$ cat src/rtl/codma_copy_engine.sv
// codma_copy_engine: burst memory-to-memory copy engine (read burst, then write burst).
// Ports: clk_i/reset_n_i (async low); start_i/src_addr_i/dst_addr_i/len_i control;
//   busy_o/done_o/error_o status; bus_read_o/bus_write_o/bus_addr_o/bus_size_o/
//   bus_grant_i request; bus_read_data_i/bus_read_valid_i/bus_write_data_o/
//   bus_write_valid_o/bus_error_i data. Macro CODMA_CE_BURST4_EN: 4-beat bursts.
module codma_copy_engine #(
  parameter int ADDR_W = 32,
  parameter int LEN_W  = 8
) (
  input  logic              clk_i,
  input  logic              reset_n_i,
  input  logic              start_i,
  input  logic [ADDR_W-1:0] src_addr_i,
  input  logic [ADDR_W-1:0] dst_addr_i,
  input  logic [LEN_W-1:0]  len_i,
  output logic              busy_o,
  output logic              done_o,
  output logic              error_o,
  output logic              bus_read_o,
  output logic              bus_write_o,
  output logic [ADDR_W-1:0] bus_addr_o,
  output logic [3:0]        bus_size_o,
  input  logic              bus_grant_i,
  input  logic [63:0]       bus_read_data_i,
  input  logic              bus_read_valid_i,
  output logic [63:0]       bus_write_data_o,
  output logic              bus_write_valid_o,
  input  logic              bus_error_i
);

`ifdef CODMA_CE_BURST4_EN
  localparam int DEPTH = 4;
`else
  localparam int DEPTH = 2;
`endif
  localparam int IDX_W = $clog2(DEPTH);

  typedef enum logic [2:0] {
    IDLE,
    RD_REQ,
    RD_DATA,
    WR_REQ,
    WR_DATA,
    ERR
  } state_t;

  state_t state_q, state_d;

  logic [ADDR_W-1:0] src_q;
  logic [ADDR_W-1:0] dst_q;
  logic [LEN_W-1:0]  rem_q;
  logic [2:0]        beat_q;
  logic [63:0]       buf_q [DEPTH];
  logic              done_q;
  logic              err_q;

  logic              hit4;
  logic              hit2;
  logic [2:0]        beats;
  logic [3:0]        size;
  logic              last_beat;
  logic              misaligned;
  logic              final_burst;
  logic [ADDR_W-1:0] step;

  assign misaligned = (src_addr_i[2:0] != 3'd0) ||
                      (dst_addr_i[2:0] != 3'd0);

  // Burst length follows the remaining count, capped by buffer depth.
  assign hit4 = (DEPTH == 4) && (rem_q >= LEN_W'(4));
  assign hit2 = !hit4 && (rem_q >= LEN_W'(2));

  always_comb begin
    beats = 3'd1;
    size  = 4'd3;
    unique case (1'b1)
      hit4: begin
        beats = 3'd4;
        size  = 4'd9;
      end
      hit2: begin
        beats = 3'd2;
        size  = 4'd8;
      end
      default: ;
    endcase
  end

  assign last_beat   = (beat_q == beats - 3'd1);
  assign final_burst = (rem_q == LEN_W'(beats));
  assign step        = ADDR_W'({beats, 3'b000});

  always_ff @(posedge clk_i or negedge reset_n_i) begin
    if (!reset_n_i) begin
      state_q <= IDLE;
    end else begin
      state_q <= state_d;
    end
  end

  always_comb begin
    state_d = state_q;
    unique case (state_q)
      IDLE: begin
        if (start_i) begin
          if (misaligned) begin
            state_d = ERR;
          end else if (len_i != '0) begin
            state_d = RD_REQ;
          end
        end
      end
      RD_REQ: begin
        if (bus_grant_i) state_d = RD_DATA;
      end
      RD_DATA: begin
        if (bus_error_i) begin
          state_d = ERR;
        end else if (bus_read_valid_i && last_beat) begin
          state_d = WR_REQ;
        end
      end
      WR_REQ: begin
        if (bus_grant_i) state_d = WR_DATA;
      end
      WR_DATA: begin
        if (bus_error_i) begin
          state_d = ERR;
        end else if (last_beat) begin
          state_d = final_burst ? IDLE : RD_REQ;
        end
      end
      ERR:     state_d = IDLE;
      default: state_d = IDLE;
    endcase
  end

  always_ff @(posedge clk_i or negedge reset_n_i) begin
    if (!reset_n_i) begin
      src_q  <= '0;
      dst_q  <= '0;
      rem_q  <= '0;
      beat_q <= '0;
      done_q <= 1'b0;
      err_q  <= 1'b0;
      for (int i = 0; i < DEPTH; i++) buf_q[i] <= '0;
    end else begin
      done_q <= 1'b0;
      unique case (state_q)
        IDLE: begin
          if (start_i) begin
            err_q <= misaligned;
            if (!misaligned) begin
              src_q  <= src_addr_i;
              dst_q  <= dst_addr_i;
              rem_q  <= len_i;
              done_q <= (len_i == '0);
            end
          end
        end
        RD_REQ, WR_REQ: beat_q <= '0;
        RD_DATA: begin
          if (bus_error_i) begin
            err_q <= 1'b1;
            for (int i = 0; i < DEPTH; i++) buf_q[i] <= '0;
          end else if (bus_read_valid_i) begin
            buf_q[beat_q[IDX_W-1:0]] <= bus_read_data_i;
            beat_q <= beat_q + 3'd1;
          end
        end
        WR_DATA: begin
          if (bus_error_i) begin
            err_q <= 1'b1;
            for (int i = 0; i < DEPTH; i++) buf_q[i] <= '0;
          end else begin
            beat_q <= beat_q + 3'd1;
            if (last_beat) begin
              src_q  <= src_q + step;
              dst_q  <= dst_q + step;
              rem_q  <= rem_q - LEN_W'(beats);
              done_q <= final_burst;
            end
          end
        end
        default: ;
      endcase
    end
  end

  always_comb begin
    bus_read_o        = 1'b0;
    bus_write_o       = 1'b0;
    bus_addr_o        = '0;
    bus_size_o        = '0;
    bus_write_valid_o = 1'b0;
    bus_write_data_o  = '0;
    unique case (state_q)
      RD_REQ: begin
        bus_read_o = 1'b1;
        bus_addr_o = src_q;
        bus_size_o = size;
      end
      WR_REQ: begin
        bus_write_o = 1'b1;
        bus_addr_o  = dst_q;
        bus_size_o  = size;
      end
      WR_DATA: begin
        bus_write_valid_o = 1'b1;
        bus_write_data_o  = buf_q[beat_q[IDX_W-1:0]];
      end
      default: ;
    endcase
  end

  assign busy_o  = (state_q == RD_REQ) || (state_q == RD_DATA) ||
                   (state_q == WR_REQ) || (state_q == WR_DATA);
  assign done_o  = done_q;
  assign error_o = err_q;

endmodule

$ cat config.mk
export PLATFORM = asap7
export DESIGN_NAME = codma_copy_engine
export DESIGN_NICKNAME = d
export VERILOG_FILES = /design/src/rtl/codma_copy_engine.sv
export SDC_FILE = /design/constraint.sdc
export NUM_CORES = 1
export LEC_CHECK = 0
export CAP_MARGIN = 5
export CORE_AREA = 1 1 28.9 29.1
export CORNER = BC
export DETAILED_ROUTE_END_ITERATION = 10
export DIE_AREA = 0 0 29.9 30.1
export DONT_BUFFER_PORTS = 1
export PLACE_DENSITY = 0.46
export SLEW_MARGIN = 20
export SYNTH_ARGS = -nofsm -noshare
export SYNTH_HDL_FRONTEND = slang
export SYNTH_SLANG_ARGS = --single-unit
$ cat constraint.sdc
# times in ps, capacitances in fF
create_clock -name clk_i -period 310 [get_ports clk_i]
set_input_delay 15.5 -clock clk_i [delete_from_list [all_inputs] [get_ports clk_i]]
set_output_delay 15.5 -clock clk_i [all_outputs]
set_load 1 [all_outputs]
$ cat asap7_excerpts/config.mk
# From asap7/config.mk (excerpt)
# The design's config.mk overrides what is set with ?=.
export DONT_USE_CELLS          = *x1p*_ASAP7* *xp*_ASAP7*
export DONT_USE_CELLS          += SDF* ICG*
export PLACE_DENSITY ?= 0.60
export MIN_ROUTING_LAYER       ?= M2
export MIN_CLK_ROUTING_LAYER   ?= M4
export MAX_ROUTING_LAYER       ?= M7
$ cat asap7_excerpts/tech.lef
# From asap7/lef/asap7_tech_1x_201209.lef (excerpt)
LAYER M2
  TYPE ROUTING ;
  DIRECTION HORIZONTAL ;
  WIDTH 0.018 ;
  PITCH 0.045 0.036 ;
END M2
LAYER M3
  TYPE ROUTING ;
  DIRECTION VERTICAL ;
  PITCH 0.036 ;
  WIDTH 0.018 ;
END M3
LAYER M4
  TYPE ROUTING ;
  DIRECTION HORIZONTAL ;
  PITCH 0.048 ;
  WIDTH 0.024 ;
END M4
LAYER M5
  TYPE ROUTING ;
  DIRECTION VERTICAL ;
  PITCH 0.048 ;
  WIDTH 0.024 ;
END M5
LAYER M6
  TYPE ROUTING ;
  DIRECTION HORIZONTAL ;
  PITCH 0.064 ;
  WIDTH 0.032 ;
END M6
LAYER M7
  TYPE ROUTING ;
  DIRECTION VERTICAL ;
  PITCH 0.064 ;
  WIDTH 0.032 ;
  TYPE ROUTING ;
  DIRECTION VERTICAL ;
END M7
# From asap7/lef/asap7sc7p5t_28_R_1x_220121a.lef (excerpt)
SITE asap7sc7p5t
  CLASS CORE ;
  SIZE 0.054 BY 0.270 ;
END asap7sc7p5t
$ cat asap7_excerpts/setRC.tcl
# From asap7/setRC.tcl (excerpt)
# kohm/um and fF/um, for estimates until the routed wires are extracted.
set_layer_rc -layer M2 -resistance 4.62311E-02 -capacitance 1.84542E-01
set_layer_rc -layer M3 -resistance 3.63251E-02 -capacitance 1.53955E-01
set_layer_rc -layer M4 -resistance 2.03083E-02 -capacitance 1.89434E-01
set_layer_rc -layer M5 -resistance 1.93005E-02 -capacitance 1.71593E-01
set_layer_rc -layer M6 -resistance 1.18619E-02 -capacitance 1.76146E-01
set_layer_rc -layer M7 -resistance 1.25311E-02 -capacitance 1.47030E-01
set_wire_rc -signal -resistance 3.23151E-02 -capacitance 1.73323E-01
set_wire_rc -clock -resistance 5.13971E-02 -capacitance 1.44549E-01
$ cat asap7_excerpts/cells.lib
/* An excerpt, not the whole library; the values are those that the flow read. It holds, for a
   selection of cell families, the type with the most instances after synthesis (run 1). It also
   covers part of the worst setup path after layout (run 1). Some of that path's arcs have their
   delay table, with only the index points near the path's slews and loads. The other tables are
   samples, cut to their first index points. All files have the units and conditions of the first.
   Other cells, attributes and tables are omitted. */
/* asap7/lib/NLDM/asap7sc7p5t_AO_RVT_FF_nldm_211120.lib.gz */
library (asap7sc7p5t_AO_RVT_FF_nldm_211120) {
  delay_model : table_lookup;
  capacitive_load_unit (1,ff);
  leakage_power_unit : "1pW";
  time_unit : "1ps";
  voltage_unit : "1V";
  nom_temperature : 0;
  nom_voltage : 0.77;
  operating_conditions (PVT_0P77V_0C) {
    process : 1;
    temperature : 0;
    voltage : 0.77;
  }
  lu_table_template (delay_template_7x7_x1) {
    variable_1 : input_net_transition;
    variable_2 : total_output_net_capacitance;
  }
  power_lut_template (power_template_7x7_x1) {
    variable_1 : input_transition_time;
    variable_2 : total_output_net_capacitance;
  }
  cell (AO211x2_ASAP7_75t_R) {
    area : 0.23328;
    pin (Y) {
      direction : output;
      function : "(A1 * A2) + (B) + (C)";
      timing () {
        related_pin : "A1";
        timing_sense : positive_unate;
        timing_type : combinational;
        cell_rise (delay_template_7x7_x1) {
          index_1 ("20, 40, 80, 160");
          index_2 ("1.44, 2.88, 5.76");
          values ( \
            "24.9326, 27.627, 32.1979", \
            "30.0757, 32.8025, 37.4103", \
            "37.5559, 40.2999, 44.9168", \
            "48.0627, 51.0278, 55.7505" \
          );
        }
      }
    }
    pin (A1) {
      direction : input;
      capacitance : 0.99904;
    }
    pin (A2) {
      direction : input;
      capacitance : 0.946684;
    }
    pin (B) {
      direction : input;
      capacitance : 0.903784;
    }
    pin (C) {
      direction : input;
      capacitance : 0.944065;
    }
  }
  cell (AO22x1_ASAP7_75t_R) {
    area : 0.13122;
    leakage_power () {
      value : 71.8776;
    }
    pin (Y) {
      direction : output;
      function : "(A1 * A2) + (B1 * B2)";
      internal_power () {
        related_pin : "B2";
        when : "(!A1 * !A2 * B1)";
        rise_power (power_template_7x7_x1) {
          index_1 ("5, 10");
          index_2 ("0.72, 1.44, 2.88");
          values ( \
            "0.130916, 0.136269, 0.142077", \
            "0.126474, 0.131515, 0.137393" \
          );
        }
      }
    }
    pin (A1) {
      direction : input;
      capacitance : 0.415121;
    }
    pin (A2) {
      direction : input;
      capacitance : 0.451093;
    }
    pin (B1) {
      direction : input;
      capacitance : 0.439486;
    }
    pin (B2) {
      direction : input;
      capacitance : 0.466129;
    }
  }
}
/* asap7/lib/NLDM/asap7sc7p5t_INVBUF_RVT_FF_nldm_220122.lib.gz */
library (asap7sc7p5t_INVBUF_RVT_FF_nldm_211120) {
  lu_table_template (delay_template_7x7_x1) {
    variable_1 : input_net_transition;
    variable_2 : total_output_net_capacitance;
  }
  cell (BUFx6f_ASAP7_75t_R) {
    area : 0.1458;
    pin (Y) {
      direction : output;
      function : "A";
      timing () {
        related_pin : "A";
        timing_sense : positive_unate;
        timing_type : combinational;
        cell_rise (delay_template_7x7_x1) {
          index_1 ("5, 10, 20");
          index_2 ("46.08, 92.16, 184.32");
          values ( \
            "31.6714, 52.4367, 93.878", \
            "33.1754, 54.0266, 95.4381", \
            "35.7968, 56.5456, 97.9057" \
          );
        }
      }
    }
    pin (A) {
      direction : input;
      capacitance : 1.33316;
    }
  }
  cell (INVx1_ASAP7_75t_R) {
    area : 0.04374;
    leakage_power () {
      value : 32.6162;
    }
    pin (Y) {
      direction : output;
      function : "!A";
    }
    pin (A) {
      direction : input;
      capacitance : 0.683716;
    }
  }
}
/* asap7/lib/NLDM/asap7sc7p5t_OA_RVT_FF_nldm_211120.lib.gz */
library (asap7sc7p5t_OA_RVT_FF_nldm_211120) {
  lu_table_template (delay_template_7x7_x1) {
    variable_1 : input_net_transition;
    variable_2 : total_output_net_capacitance;
  }
  cell (OA211x2_ASAP7_75t_R) {
    area : 0.11664;
    leakage_power () {
      value : 109.87;
    }
    pin (Y) {
      direction : output;
      function : "(A1 * B * C) + (A2 * B * C)";
    }
    pin (A1) {
      direction : input;
      capacitance : 0.541166;
    }
    pin (A2) {
      direction : input;
      capacitance : 0.570419;
    }
    pin (B) {
      direction : input;
      capacitance : 0.437017;
    }
    pin (C) {
      direction : input;
      capacitance : 0.447261;
    }
  }
  cell (OA21x2_ASAP7_75t_R) {
    area : 0.10206;
    pin (Y) {
      direction : output;
      function : "(A1 * B) + (A2 * B)";
      timing () {
        related_pin : "A1";
        timing_sense : positive_unate;
        timing_type : combinational;
        cell_rise (delay_template_7x7_x1) {
          index_1 ("80, 160");
          index_2 ("1.44, 2.88");
          values ( \
            "29.7245, 32.3504", \
            "36.7667, 39.6099" \
          );
        }
      }
    }
    pin (A1) {
      direction : input;
      capacitance : 0.618357;
    }
    pin (A2) {
      direction : input;
      capacitance : 0.64849;
    }
    pin (B) {
      direction : input;
      capacitance : 0.636321;
    }
  }
}
/* asap7/lib/NLDM/asap7sc7p5t_SIMPLE_RVT_FF_nldm_211120.lib.gz */
library (asap7sc7p5t_SIMPLE_RVT_FF_nldm_250407) {
  lu_table_template (delay_template_7x7) {
    variable_1 : input_net_transition;
    variable_2 : total_output_net_capacitance;
  }
  cell (AND3x1_ASAP7_75t_R) {
    area : 0.08748;
    pin (Y) {
      direction : output;
      function : "(A * B * C)";
      timing () {
        related_pin : "B";
        timing_sense : positive_unate;
        timing_type : combinational;
        cell_rise (delay_template_7x7) {
          index_1 ("10, 20");
          index_2 ("1.44, 2.88");
          values ( \
            "20.3156, 24.7689", \
            "22.1907, 26.653" \
          );
        }
      }
    }
    pin (A) {
      direction : input;
      capacitance : 0.653322;
    }
    pin (B) {
      direction : input;
      capacitance : 0.612447;
    }
    pin (C) {
      direction : input;
      capacitance : 0.645417;
    }
  }
  cell (NAND2x1_ASAP7_75t_R) {
    area : 0.08748;
    cell_leakage_power : 73.0228;
    leakage_power () {
      value : 73.0228;
    }
    pin (Y) {
      direction : output;
      function : "(!A) + (!B)";
    }
    pin (A) {
      direction : input;
      capacitance : 1.07898;
    }
    pin (B) {
      direction : input;
      capacitance : 1.08055;
    }
  }
  cell (OR2x2_ASAP7_75t_R) {
    area : 0.08748;
    pin (Y) {
      direction : output;
      function : "(A) + (B)";
      timing () {
        related_pin : "B";
        timing_sense : positive_unate;
        timing_type : combinational;
        cell_rise (delay_template_7x7) {
          index_1 ("20, 40");
          index_2 ("1.44, 2.88, 5.76");
          values ( \
            "17.8193, 20.1622, 24.3099", \
            "21.6832, 24.0893, 28.3038" \
          );
        }
      }
    }
    pin (A) {
      direction : input;
      capacitance : 0.574119;
    }
    pin (B) {
      direction : input;
      capacitance : 0.572042;
    }
  }
}
/* asap7/lib/NLDM/asap7sc7p5t_SEQ_RVT_FF_nldm_220123.lib */
library (asap7sc7p5t_SEQ_RVT_FF_nldm_220123) {
  lu_table_template (delay_template_7x7) {
    variable_1 : input_net_transition;
    variable_2 : total_output_net_capacitance;
  }
  power_lut_template (passive_power_template_7x1) {
    variable_1 : input_transition_time;
  }
  cell (DFFASRHQNx1_ASAP7_75t_R) {
    area : 0.37908;
    leakage_power () {
      value : 190.671;
    }
    pin (QN) {
      direction : output;
      function : "IQN";
      timing () {
        related_pin : "CLK";
        timing_sense : non_unate;
        timing_type : rising_edge;
        cell_rise (delay_template_7x7) {
          index_1 ("5, 10, 20");
          index_2 ("2.88, 5.76");
          values ( \
            "46.3054, 55.9834", \
            "47.8334, 57.5094", \
            "50.5411, 60.2201" \
          );
        }
      }
    }
    pin (CLK) {
      direction : input;
      capacitance : 0.503152;
      internal_power () {
        when : "(!D * !RESETN * !SETN * !QN)";
        rise_power (passive_power_template_7x1) {
          index_1 ("5, 10, 20");
          values ( \
            "0.3345, 0.32966, 0.324972" \
          );
        }
      }
    }
    pin (D) {
      direction : input;
      capacitance : 0.623429;
    }
    pin (RESETN) {
      direction : input;
      capacitance : 0.802909;
    }
    pin (SETN) {
      direction : input;
      capacitance : 1.16446;
    }
    ff (IQN,IQNN) {
      clear : "!SETN";
      clocked_on : "CLK";
      next_state : "!D";
      preset : "!RESETN";
    }
  }
}
# [Yosys cells after proc, flatten, opt, wreduce, memory -nomap -nowiden]
# Cells that the tools add are included.
[classes] n_addsub=5 n_lt_le_gt_ge=3 n_eq_ne=20 mux=56 n_bitwise=1 reduce_logical=22
[op_table] cell="128-bit 2-to-1 mux" count=3
[op_table] cell="64-bit 2-to-1 mux" count=5
[op_table] cell="32-bit 2-to-1 mux" count=8
[op_table] cell="128-bit case mux with 2 select lines" count=1
[op_table] cell="32-bit case mux with 2 select lines" count=3
[op_table] cell="128-bit bitwise mux" count=1
[op_table] cell="32-bit by 5-bit adder with 32-bit output" count=2
[op_table] cell="64-bit demux with 1-bit select" count=1
[op_table] cell="3-bit 2-to-1 mux" count=12
[op_table] cell="8-bit 2-to-1 mux" count=4
[op_table] cell="2-bit inequality test (second input constant)" count=9
[op_table] cell="8-bit case mux with 2 select lines" count=1
[op_table] cell="3-bit case mux with 5 select lines" count=1
[op_table] cell="3-bit inequality test (second input constant)" count=4
[op_table] cell="1-bit 2-to-1 mux" count=10
[op_table] cell="3-bit case mux with 3 select lines" count=1
[op_table] cell="3-bit nonzero test" count=3
[op_table] cell="8-bit by 3-bit equality test with 1-bit output" count=1
[op_table] cell="8-bit by 2-bit greater-or-equal comparator with 1-bit output (second input constant)" count=1
[op_table] cell="8-bit zero test" count=1
[op_table] cell="4-bit 2-to-1 mux" count=2
[op_table] cell="8-bit nonzero test" count=1
[op_table] cell="8-bit by 2-bit subtractor with 8-bit output" count=1
[op_table] cell="3-bit by 2-bit equality test with 1-bit output (second input constant)" count=2
[op_table] cell="20 further kinds" count=29
[totals] regBits=208 input_bits=142 out_inout_bits=106 word_cells=116

# [Logic depth before layout (Yosys ltp)]
# Gate-level depths: netlist (run 1).
[depth] depth_word=9 mapped_depth=10 mapped_depth_nobuf=7

# [Least setup slack after synthesis (run 1)]
# No wires, ideal clock.
[synth_timing] path_type="reg2reg" start="register rem_q[4]" end="register src_q[28]" setup_ps=15.5 arrival_time_ps=220.8 required_time_ps=294.5 slack_ps=73.7 path_stages_with_launch=9 n_path_buf=2 synth_period_minus_slack_ps=236.3 cell_sequence="DFFASRHQNx1 AND4x1 BUFx3 AO31x2 BUFx3 OR4x1 OR5x1 AO21x1 AOI22x1"
[synth_via] elab_chain_len=6 word_cells_on_any_way=10 cone_classes="add/sub: 2; order compare: 1; eq/ne: 2; mux: 4; reduce/logical: 1"
[synth_lines] item="start, declared" line_no="51" rtl="logic [LEN_W-1:0] rem_q;"
[synth_lines] item="start signal, assigned" line_no="156" rtl="rem_q <= len_i;"
[synth_lines] item="start signal, assigned" line_no="180" rtl="rem_q <= rem_q - LEN_W'(beats);"
[synth_lines] item="8-bit by 2-bit greater-or-equal comparator with 1-bit output (*)" line_no="71" rtl="assign hit2 = !hit4 && (rem_q >= LEN_W'(2));"
[synth_lines] item="2-bit 2-to-1 mux (*)" line_no="76" rtl="unique case (1'b1)"
[synth_lines] item="32-bit by 5-bit adder with 32-bit output or 3-bit by 1-bit subtractor with 3-bit output (tied branches)" line_no="178, 89"
[synth_lines] item="32-bit 2-to-1 mux or 3-bit equality test (tied branches)" line_no="177, 89"
[synth_lines] item="32-bit 2-to-1 mux or 2-bit inequality test (tied branches)"
[synth_lines] item="32-bit case mux with 2 select lines or 5-bit AND reduction (tied branches)"
[synth_lines] item="end signal, assigned" line_no="154" rtl="src_q <= src_addr_i;"
[synth_lines] item="end signal, assigned" line_no="178" rtl="src_q <= src_q + step;"
[synth_lines] item="end, declared" line_no="49" rtl="logic [ADDR_W-1:0] src_q;"
# Mark *: on every way between the ends. The rest lies on a longest branch, timed or not. The select of a mux whose other input is x is not followed.
# A chain may end at the register's enable or synchronous reset.

# [Final worst setup path (run 1)]
[layout_timing] start="register rem_q[2]" end="register src_q[19]"
# Same word-level chain as after synthesis.

# [Cells and area after synthesis (run 1), for the excerpt's cell types]
[synth_cells_by_type] lib_cell="DFFASRHQNx1" count=208 total_area_um2=78.849
[synth_cells_by_type] lib_cell="INVx1" count=200 total_area_um2=8.748
[synth_cells_by_type] lib_cell="AO22x1" count=161 total_area_um2=21.126
[synth_cells_by_type] lib_cell="NAND2x1" count=109 total_area_um2=9.535
[synth_cells_by_type] lib_cell="OA211x2" count=101 total_area_um2=11.781
[synth_cells_by_type] lib_cell="OA21x2" count=38 total_area_um2=3.878
[synth_cells_by_type] lib_cell="OR2x2" count=16 total_area_um2=1.400
[synth_cells_by_type] lib_cell="AND3x1" count=14 total_area_um2=1.225
[synth_cells_by_type] lib_cell="BUFx6f" count=3 total_area_um2=0.437
[synth_cells_by_type] lib_cell="AO211x2" count=1 total_area_um2=0.233
[synth_cells_by_type] lib_cell="other types (30)" count=404 total_area_um2=39.701
[synth_cells_by_type] lib_cell="total" count=1255 total_area_um2=176.914

# [Slew, load and delay along the final worst setup path (run 1)]
# Extracted parasitics: loads include the wires, and delays are computed at the effective capacitance, not at the whole load.
[layout_launch] path_type="reg2reg" launch_clk_at_ps=63.1
[layout_arcs] lib_cell="DFFASRHQNx1" arc="CLK to QN" edge_in_out="rise to rise" input_wire_delay_ps=0.0 input_slew_ps=13.4 load_cap_fF=4.93 arc_delay_ps=55.4 out_arrival_ps=118.5
[layout_arcs] lib_cell="AND4x1" arc="B to Y" edge_in_out="rise to rise" input_wire_delay_ps=0.6 input_slew_ps=40.8 load_cap_fF=9.23 arc_delay_ps=51.7 out_arrival_ps=170.9
[layout_arcs] lib_cell="AO211x2" arc="A1 to Y" edge_in_out="rise to rise" input_wire_delay_ps=0.5 input_slew_ps=62.6 load_cap_fF=2.31 arc_delay_ps=35.8 out_arrival_ps=207.2
[layout_arcs] lib_cell="AND3x1" arc="B to Y" edge_in_out="rise to rise" input_wire_delay_ps=0.3 input_slew_ps=13.1 load_cap_fF=2.61 arc_delay_ps=24.4 out_arrival_ps=231.9
[layout_arcs] lib_cell="OR2x2" arc="B to Y" edge_in_out="rise to rise" input_wire_delay_ps=0.2 input_slew_ps=20.5 load_cap_fF=2.06 arc_delay_ps=18.9 out_arrival_ps=251.0
[layout_arcs] lib_cell="BUFx6f" arc="A to Y" edge_in_out="rise to rise" input_wire_delay_ps=0.1 input_slew_ps=10.0 load_cap_fF=54.89 arc_delay_ps=29.6 out_arrival_ps=280.7
[layout_arcs] lib_cell="OA21x2" arc="A1 to Y" edge_in_out="rise to rise" input_wire_delay_ps=19.1 input_slew_ps=86.4 load_cap_fF=0.75 arc_delay_ps=29.0 out_arrival_ps=328.8
[layout_arcs] lib_cell="AO21x1" arc="B to Y" edge_in_out="rise to rise" input_wire_delay_ps=0.1 input_slew_ps=8.7 load_cap_fF=0.75 arc_delay_ps=11.5 out_arrival_ps=340.4
[layout_arcs] lib_cell="BUFx2" arc="A to Y" edge_in_out="rise to rise" input_wire_delay_ps=0.1 input_slew_ps=8.8 load_cap_fF=0.82 arc_delay_ps=13.0 out_arrival_ps=353.4
[layout_capture] arrival_time_ps=353.5 required_time_ps=359.1 slack_ps=5.6

==> results of run 1 <==
## report_power, final
part / switching, µW / total (µW) / leakage [µW] / internal (µW)
clock: 398 / 886 / 0.00553 / 488
sequential: 345 / 1720 / 0.0223 / 1370
combinational: 1330 / 2680 / 0.0925 / 1350
total: 2080 / 5280 / 0.120 / 3210
## placed cells by master, fill, tap and decap left out, types with 19 or more instances in the layout
cell type	Yosys	final
OA21x2	38	38
TIEHIx1	1	208
OA211x2	101	101
AOI21x1	20	20
OR3x1	32	32
OR4x1	29	29
BUFx2	95	647
INVx1	200	198
AO22x1	161	161
NOR2x1	33	33
AO21x1	61	61
NAND2x1	109	109
OAI21x1	19	19
BUFx3	11	21
DFFASRHQNx1	208	208
AOI22x1	19	19
## sequential cells by signal, indices dropped and copies added, names as in the netlist
signal   cells
beat_q       3
buf_q      128
done_o       1
dst_q       32
error_o      1
rem_q        8
src_q       32
state_q      3
## per-layer routing
layer  up-vias  global-route usage (%)
M1        5793                       -
M2        9111                    16.0
M3         961                    14.0
M4         211                    2.29
M5           2                    2.34
M6           2                       0
M7           -                  0.0622
## logic make-up after synthesis
family / share of synthesized area, %
buf+inv: 9.72
xor+xnor: 0.181
simple gates: 14.1
other cells: 0.0494
flops: 44.6
compound gates: 31.4
## final cells by class
| cell class | count | area, µm² | share of cell area (%) |
|---|---|---|---|
| Tie cell | 209 | 9.14 | 3.75 |
| Clock buffer | 20 | 5.32 | 2.19 |
| Sequential cell | 208 | 78.8 | 32.4 |
| Multi-Input combinational cell | 735 | 80.9 | 33.2 |
| Timing Repair Buffer | 682 | 52.4 | 21.5 |
| Clock inverter | 4 | 0.583 | 0.240 |
| Tap cell | 258 | 7.52 | 3.09 |
| Inverter | 200 | 8.81 | 3.62 |
## worst min path at each step
stage / startpoint / end / slack [ps] / cells after the start
global placement: bus_grant_i / state_q[0] / 12 / 1
floorplan: reset_n_i / beat_q[0] / -1 / 0
global route: dst_addr_i[20] / dst_q[20] / -0.6 / 6
detailed placement: reset_n_i / dst_q[0] / 6 / 0
CTS: dst_addr_i[3] / dst_q[3] / -52 / 2
finish: dst_addr_i[20] / dst_q[20] / 1 / 6
## timing repair
item,4_1_cts,5_1_grt
hold endpoints to repair,314,207
cloned,1,0
hold buffers,336,311
setup endpoints to repair,64,1
setup buffers,2,0
pin swaps,2,1
## stage by stage
stage          instances  power (µW)  hold slack (ps)  setup WS (ps)  cell area [µm²]
6_report            2316        5280             1.46           5.62              243
4_1_cts             2002        4970            -52.3           22.6              220
5_1_grt             2316        5480           -0.577           1.48              243
2_1_floorplan       1462        3480            -1.40           73.7              186
3_5_place_dp        1639        3750             6.47           35.8              189
3_3_place_gp        1638        3730             11.8           37.6              188
## critical path, cell delays in order, from the launching register on
cell and delay, ps:
DFFASRHQNx1 55, AND4x1 52, AO211x2 36, AND3x1 24, OR2x2 19, BUFx6f 30, OA21x2 29, AO21x1 12
BUFx2 13
==> results.md, run 1 <==
* Status: finished clean
* Synth top cells by count: 208 x DFFASRHQNx1, 200 x INVx1, 161 x AO22x1
* TritonCTS Buffers at 14
* Die area at 900 µm²
* DRC viols at 0
* Top layer in use: M7
* Final setup fails at 0
* Yosys cell types at 40
* Ant diodes at 0
* Drt pass-1 iters at 4
* Overflow left after global routing at 0
* Final Net Count at 2,192
* CP Launch Type: register
* Critical path endpoint category: register
* WL per Instance at 2.46 µm
* CTS Buffer Depth at 3
* Total core area at 775 µm²
* Leak Pwr at 0.120 µW
* H-tree Lvls at 1
* WP data required at 359 ps
* M4 WL at 527 µm
* GRT Overall Usage at 7.07%
* Avg Vias per Cell at 6.94
* Seq/Total Area, Yosys at 44.6%
* Site Rows at 103
* Area delta synth->final at 37.6%
* Reg2Reg Depth at 8
* Share of layout cells above drive strength 1 at 43.3%
* Post-synth top area share at 44.6%
* Worst-path fanout max at 53
* Fillers at 3,702
* Vias in the first global route at 13,500
* GPL Wtd Cong at 0.553
* Post-route setup TNS at 0 ps
* DRT iter0 DRCs at 332
* WP data arrival at 353 ps
* Top FF cell, synth: DFFASRHQNx1
* RR Endpoint: src_q[19]
* TritonCTS clock tree: built
* R2r startpoint: rem_q[2]
* Max transition margin at 12.9%
* Crit path kind: register to register
* Clock Latency Late Sink at 63 ps
* Fin Clk Skew at 4.98 ps
* Synthesis-stage register bit count at 208
* Avg Cell Area, Syn at 0.141 µm²
* Fin util at 31.4%
* Chip Height at 30.1 µm
* Period utilization at 98.2%
* Largest net degree at the start of global routing at 105
* Synth Instances at 1,255
* R2R setup slack at 6 ps
* Initial Utilization at 22.8%
* Root Buffer: BUFx8
* PD cells at 21,700 mW/mm²
* Slew Viols, Final at 0
* Endpoints failing hold at 0
* Post-synthesis async set-or-reset flop share at 100%
* First-pass GRT wire length at 7.98 mm
* Post-synth top area cell: DFFASRHQNx1
* Synth Cell Area at 177 µm²
* Clock Sinks at 208
* Leading post-synthesis cells by cell area: DFFASRHQNx1 45%, AO22x1 12%, OA211x2 6.7%
* Most frequent cell after synthesis: DFFASRHQNx1
* Die X-Extent at 29.9 µm
* Routed wl M3 at 2.79 mm
* Top-Level Pins at 248
* HPWL after detailed placement at 3.53 mm
* Maximum vdd ir drop at 5.71 mV
* Setup crit start: rem_q[2]
* Detailed Route WL at 5.70 mm
* Number of synthesis warnings at 1
* Max_cap viols at 0
* Buffers added on ports at 0
* CP endpoint: src_q[19]
* ANT nets after route at 0
* Fmax at 3.29 GHz
* Via Count at 16,100
* Clock-pin slew on the worst setup and hold paths at 13 ps
* DRT M2 WL at 2.13 mm
* Fin crit period at 304 ps
* Worst-margin pin slew at 279 ps
* RSZ-0062 raised after global routing: no
* Worst hold path type: input pin to register
Note: power is estimated with default switching activity, not from simulation.
==> run 2: changes to the inputs <==
- PLACE_DENSITY: 0.46 -> 0.39
- SKIP_LAST_GASP: not set -> 1
==> run 2 against run 1 <==
  * First-iteration DRC count is 16% higher
  * Worst setup slack better by 2.4 ps
  * Via count is 0.70% lower
  * Global-route usage is 0.071 points lower
  * Combinational power is 2% lower
  * Utilization is 0.24 points higher
  * Clock power is 7.7% higher
  * Final cell count is 1.1% higher
  * Critical path type unchanged
  * Largest power group unchanged
==> results.md, run 2 (synthesis gave the netlist of run 1 again) <==
* Vias in the first global route at 13,300 (-2.0%)
* Setup WS pre-CTS at 25.3 ps (-10.5 ps)
* GR Util M2 at 15.7% (-0.27 points)
* TritonCTS Buffers at 15 (+1)
* Leak Pwr at 0.121 µW (+0.69%)
* Top-Level Pins at 248 (unchanged)
* CP peak stage delay at 55 ps (about the same)
* Final setup fails at 0 (unchanged)
* Leading cell types in the layout, fill and taps excluded: 671 x BUFx2, 208 x DFFASRHQNx1, 208 x TIEHIx1
* First-pass GRT wire length at 7.91 mm (-0.85%)
* Period utilization at 97.4% (-0.77 points)
* Clock Latency Late Sink at 66 ps (+3 ps)
* TritonCTS clock tree: built
* GPL Wtd Cong at 0.532 (-3.9%)
* WP data required at 361 ps (about the same)
* Slowest CP cell: DFFASRHQNx1
* Hold path depth at 5 (-1)
* Area delta synth->final at 38.7%
* Commonest non-fill, non-tap cell in the layout: BUFx2
* Via Count at 16,000 (-0.70%)
* Avg Vias per Cell at 6.82 (-1.8%)
* ANT nets after route at 0 (unchanged)
* Largest net degree at the start of global routing at 129 (+23%)
* Initial Utilization at 22.8% (unchanged)
* WHS Endpoint: dst_q[31]
* R2r startpoint: rem_q[2]
* Routed wl M3 at 2.81 mm (+0.72%)
* Chip Height at 30.1 µm (unchanged)
* RR Endpoint: src_q[31]
* CP Launch Type: register
* Worst-margin pin slew at 199 ps (-79.6 ps)
* Clock Sinks at 208 (unchanged)
* R2R setup slack at 8 ps (+2 ps)
* Die X-Extent at 29.9 µm (unchanged)
* Root Buffer: BUFx8
* M3 Usage GRT at 14.0% (about the same)
* Post-route setup TNS at 0 ps (unchanged)
* Buffers added on ports at 0 (unchanged)
* Ant diodes at 0 (unchanged)
* CP top delay family: simple AND/OR/NAND/NOR gates
* Maximum vdd ir drop at 6.75 mV (+18%)
* Fin Clk Skew at 5.30 ps (+0.317 ps)
* Endpoints failing hold at 0 (unchanged)
* GR peak layer: M2
* RSZ-0062 raised after global routing: no
* CP bufs+invs at 2 (unchanged)
* Clock-pin slew on the worst setup and hold paths at 14 ps (about the same)
* Final Net Count at 2,216 (+1.1%)
* Fin crit period at 302 ps (-2.38 ps)
* WP data arrival at 353 ps (about the same)
* Die area at 900 µm² (unchanged)
* Worst hold path startpoint: bus_error_i
* Crit path kind: register to register
* Critical path endpoint category: register
* Largest Register: buf_q
* DRC viols at 0 (unchanged)
* Detailed Route WL at 5.65 mm (-0.77%)
* Hold WS at 1.76 ps (+0.301 ps)
* GRT Overall Usage at 7.00% (-0.071 points)
* WL per Instance at 2.41 µm (-1.8%)
* Reg2Reg Depth at 8 (unchanged)
* PnR worst setup slack at 8.00 ps (+2.38 ps)
* Max transition margin at 37.8% (+25 points)
* Post-layout power at 5310 µW (+0.45%)
* M4 usage at 2.42% (+0.13 points)
* Status: finished clean
* Worst-path fanout max at 11 (-79%)
* Share of layout cells above drive strength 1 at 44.1% (+0.78 points)
* Drt pass-1 iters at 5 (+1)
* Dpl cells at 1,640 (+0.061%)
* DRT iter0 DRCs at 384 (+16%)
* Overflow left after global routing at 0 (unchanged)
* M4 WL at 459 µm (-13%)
* Top flop regs: buf_q: 128 flops, dst_q: 32 flops, src_q: 32 flops
* Worst hold path type: input pin to register
* HPWL after detailed placement at 3.53 mm (about the same)
* Max_cap viols at 0 (unchanged)
* Slew Viols, Final at 0 (unchanged)
* Fmax at 3.31 GHz (+0.79%)
* DRT M2 WL at 2.16 mm (+1.8%)
* CP Cell Sequence: AND4x1, AO31x2, OR3x1, OR2x2, OA22x2, BUFx2, OA211x2, BUFx2
* Max reg flops at 128 (unchanged)
* Non-filler instance count after layout at 2,341 (+1.1%)
* PD cells at 21,600 mW/mm² (-0.31%)
* Total core area at 775 µm² (unchanged)
* CTS Buffer Depth at 3 (unchanged)
* Site Rows at 103 (unchanged)
* Most common cell on crit path: BUFx2
* H-tree Lvls at 1 (unchanged)
## run 2: cell count changes in the layout (fill, tap and decap cells not counted), moves of 2 or more
cell	delta
BUFx3	-2
BUFx8	+4
INVx3	-2
BUFx16f	-3
BUFx2	+24
BUFx6f	+3
## run 2: layer usage
| metal | vias up | part of all wire (%) |
|---|---|---|
| M7 | - | 0 |
| M6 | 0 | 0 |
| M5 | 2 | 3.9 |
| M4 | 207 | 8.1 |
| M3 | 830 | 50 |
| M2 | 9086 | 38 |
| M1 | 5842 | - |
## run 2: cell type report
type	count	area (µm²)
Multi-Input combinational cell	735	81.0
Clock buffer	23	5.90
Inverter	200	8.81
Tie cell	209	9.14
Sequential cell	208	78.8
Fill cell	3745	530
Timing Repair Buffer	705	53.5
Clock inverter	3	0.598
Tap cell	258	7.52
## run 2: power by group
group	leakage [µW]	internal (µW)	switching, µW
logic	0.0928	1310	1320
clock network	0.00611	541	414
registers	0.0223	1370	349
## run 2: worst max path at each step
stage | from | to | slack (ps) | cells after the start
after floorplan | rem_q[4] | src_q[28] | 74 | 8
after global placement | rem_q[2] | dst_q[10] | 28 | 7
after detailed placement | rem_q[2] | dst_q[10] | 25 | 7
after CTS | state_q[0] | bus_write_data_o[49] | 3 | 5
after global routing | beat_q[0] | bus_write_data_o[38] | 0.7 | 4
final | rem_q[2] | src_q[31] | 8 | 8
## run 2: what timing repair did
item / 4_1_cts / 5_1_grt
pin swaps: 1 / 3
setup buffers: 0 / 2
hold buffers: 335 / 337
endpoints found under the hold margin: 312 / 220
setup endpoints to repair: 64 / 32
cloned: 0 / 0
## run 2: through the flow
step	utilization (%)	cell area (µm²)
after global routing	31.7	245
after global placement	24.3	188
final	31.7	245
after floorplan	-	186
after detailed placement	24.4	189
after CTS	28.4	220
## run 2: worst register-to-register path: cells and delay by family, from the launching register on
family                 cells  stage delay [ps]
buffers and inverters      2               25
AND/OR/NAND/NOR            3              131
flip-flops                 1               55
AO/OA/AOI/OAI              3               75
==> run 3: changes to the inputs <==
- PLACE_DENSITY: 0.39 -> not set
- clock period: 310 -> 380 ps (I/O delays scaled with it)
==> run 3 against run 2 <==
  * Power decreased by 20%
  * Hold slack got worse by 0.27 ps
  * Worst setup slack improved by 25 ps
  * Flip-flop and latch count unchanged
  * Largest power group unchanged
==> results.md, run 3 (synthesis gave the netlist of run 1 again) <==
* DRC viols at 0 (unchanged)
* Initial Utilization at 22.8% (unchanged)
* Max reg flops at 128 (unchanged)
* Fmax at 2.88 GHz
* Die X-Extent at 29.9 µm (unchanged)
* Largest net degree at the start of global routing at 131 (+1.6%)
* Fin Clk Skew at 4.57 ps (-0.724 ps)
* Slowest CP cell: OA211x2
* Maximum vdd ir drop at 5.77 mV (-14%)
* Top flop regs: buf_q: 128 flops, dst_q: 32 flops, src_q: 32 flops
* Cell-internal power at 2580 µW (-20%)
* Fin crit period at 347 ps
* Overflow left after global routing at 0 (unchanged)
* WP data arrival at 328 ps (-25 ps)
* Endpoints failing hold at 0 (unchanged)
* Reg2Reg Depth at 9 (+1)
* Sw frac at 39.4% (+0.22 points)
* Clk pwr share at 16.9% (-1.1 points)
* Share of layout cells above drive strength 1 at 40.9% (-3.2 points)
* Crit path kind: register to output port
* R2R setup slack at 37 ps (+29 ps)
* Worst-margin pin slew at 251 ps (+52.3 ps)
* DRT iter0 DRCs at 375 (-2.3%)
* H-tree Lvls at 1 (unchanged)
* CTS Buffer Depth at 3 (unchanged)
* Worst hold path type: input pin to register
* WP data required at 361 ps (about the same)
* Largest Register: buf_q
* Slew Viols, Final at 0 (unchanged)
* Vias in the first global route at 13,200 (-0.43%)
* Commonest non-fill, non-tap cell in the layout: BUFx2
* Final Net Count at 2,110 (-4.8%)
* RR Endpoint: src_q[25]
* Max transition margin at 21.4% (-16 points)
* ANT nets after route at 0 (unchanged)
* # hold bufs at CTS at 333 (-0.60%)
* Via Count at 15,800 (-1.3%)
* TritonCTS clock tree: built
* M3 Usage GRT at 13.4% (-0.57 points)
* Leading cell types in the layout, fill and taps excluded: 576 x BUFx2, 208 x DFFASRHQNx1, 208 x TIEHIx1
* Hold path depth at 3 (-2)
* Total core area at 775 µm² (unchanged)
* Chip Height at 30.1 µm (unchanged)
* Post-CTS setup buffers at 0 (unchanged)
* Post-layout power at 4260 µW (-20%)
* Buffers added on ports at 0 (unchanged)
* Drt pass-1 iters at 4 (-1)
* GR peak layer: M3
* M4 usage at 2.04% (-0.38 points)
* Die area at 900 µm² (unchanged)
* WL per Instance at 2.40 µm (-0.78%)
* HPWL after detailed placement at 3.40 mm (-3.6%)
* GR Util M2 at 13.3% (-2.4 points)
* Detailed Route WL at 5.35 mm (-5.4%)
* Worst hold path startpoint: dst_addr_i[0]
* R2r startpoint: state_q[1]
* Period utilization at 91.3%
* Avg Vias per Cell at 7.06 (+3.5%)
* Site Rows at 103 (unchanged)
* Area delta synth->final at 33.6%
* TritonCTS Buffers at 14 (-1)
* CP peak stage delay at 68 ps (+12 ps)
* Clock Sinks at 208 (unchanged)
* Leak Pwr at 0.115 µW (-5.1%)
* Root Buffer: BUFx8
* Final setup fails at 0 (unchanged)
* Worst-path fanout max at 64 (+53)
* RSZ-0062 raised after global routing: no
* GRT Overall Usage at 6.48% (-0.52 points)
* Top-Level Pins at 248 (unchanged)
* First-pass GRT wire length at 7.46 mm (-5.7%)
* CP Launch Type: register
* Part of the power in registers at 33.6% (+1.1 points)
* Comb pwr share at 49.5% (about the same)
* Sw power at 1680 µW (-19%)
* Status: finished clean
* PD cells at 18,000 mW/mm² (-17%)
* Clock Latency Late Sink at 63 ps (-3 ps)
* Critical path endpoint category: output port
* Ant diodes at 0 (unchanged)
* GPL Wtd Cong at 0.570 (+7.2%)
* Max_cap viols at 0 (unchanged)
* CP Cell Sequence: NAND2x1, OR2x2, INVx3, BUFx3, OA211x2
* WHS Endpoint: dst_q[1]
* Post-route setup TNS at 0 ps (unchanged)
* Clock-pin slew on the worst setup and hold paths at 13 ps (about the same)
==> run 3: how the worst max path moves through the flow <==
stage	slack, ps	end	startpoint	cells past startpoint
after detailed placement	84	buf_q[70]	state_q[2]	7
after floorplan	144	src_q[28]	rem_q[4]	8
final	33	bus_write_data_o[8]	state_q[1]	5
after global routing	21	bus_write_data_o[13]	state_q[1]	5
after CTS	59	bus_write_data_o[63]	state_q[1]	5
after global placement	89	buf_q[11]	state_q[1]	5
==> run 3: per-stage QoR <==
step,cell area (µm²),util [%],cells,hold WS (ps),worst slack (ps)
floorplan,186,-,1462,2.10,144
detailed placement,188,24.2,1631,6.42,83.8
CTS,218,28.1,1987,-45.6,59.1
finish,236,30.5,2233,1.49,33.1
global placement,188,24.2,1631,7.15,88.8
global route,236,30.5,2233,-2.54,21.4
==> run 3: final cells by class <==
| type | count | area (µm²) |
|---|---|---|
| inverter | 200 | 8.81 |
| multi-input combinational | 735 | 80.8 |
| clock buffer | 20 | 5.32 |
| tap | 258 | 7.52 |
| tie | 209 | 9.14 |
| sequential | 208 | 78.8 |
| fill | 3308 | 538 |
| clock inverter | 3 | 0.525 |
| timing repair buffer | 600 | 45.4 |
==> run 3: worst max-delay path, delay by kind of cell (launching register included) <==
family | cells | cell delay, ps
AND/OR/NAND/NOR | 2 | 55
AO/OA/AOI/OAI | 1 | 68
buffers and inverters | 2 | 35
flip-flops | 1 | 54
==> run 3: power groups by stage <==
stage | Clock [µW] | Sequential (µW) | Combinational, µW
after floorplan | 0 | 1350 | 1490
after global placement | 0 | 1430 | 1580
after detailed placement | 0 | 1440 | 1590
after CTS | 726 | 1420 | 1840
after global routing | 749 | 1450 | 2190
final | 720 | 1430 | 2110
==> run 3: routing by layer <==
metal  vias up  routed length [µm]
M1        5628                   -
M7           -                   0
M6           0                   0
M3        1164                2720
M5           0                 330
M4         269                 541
M2        8697                1760
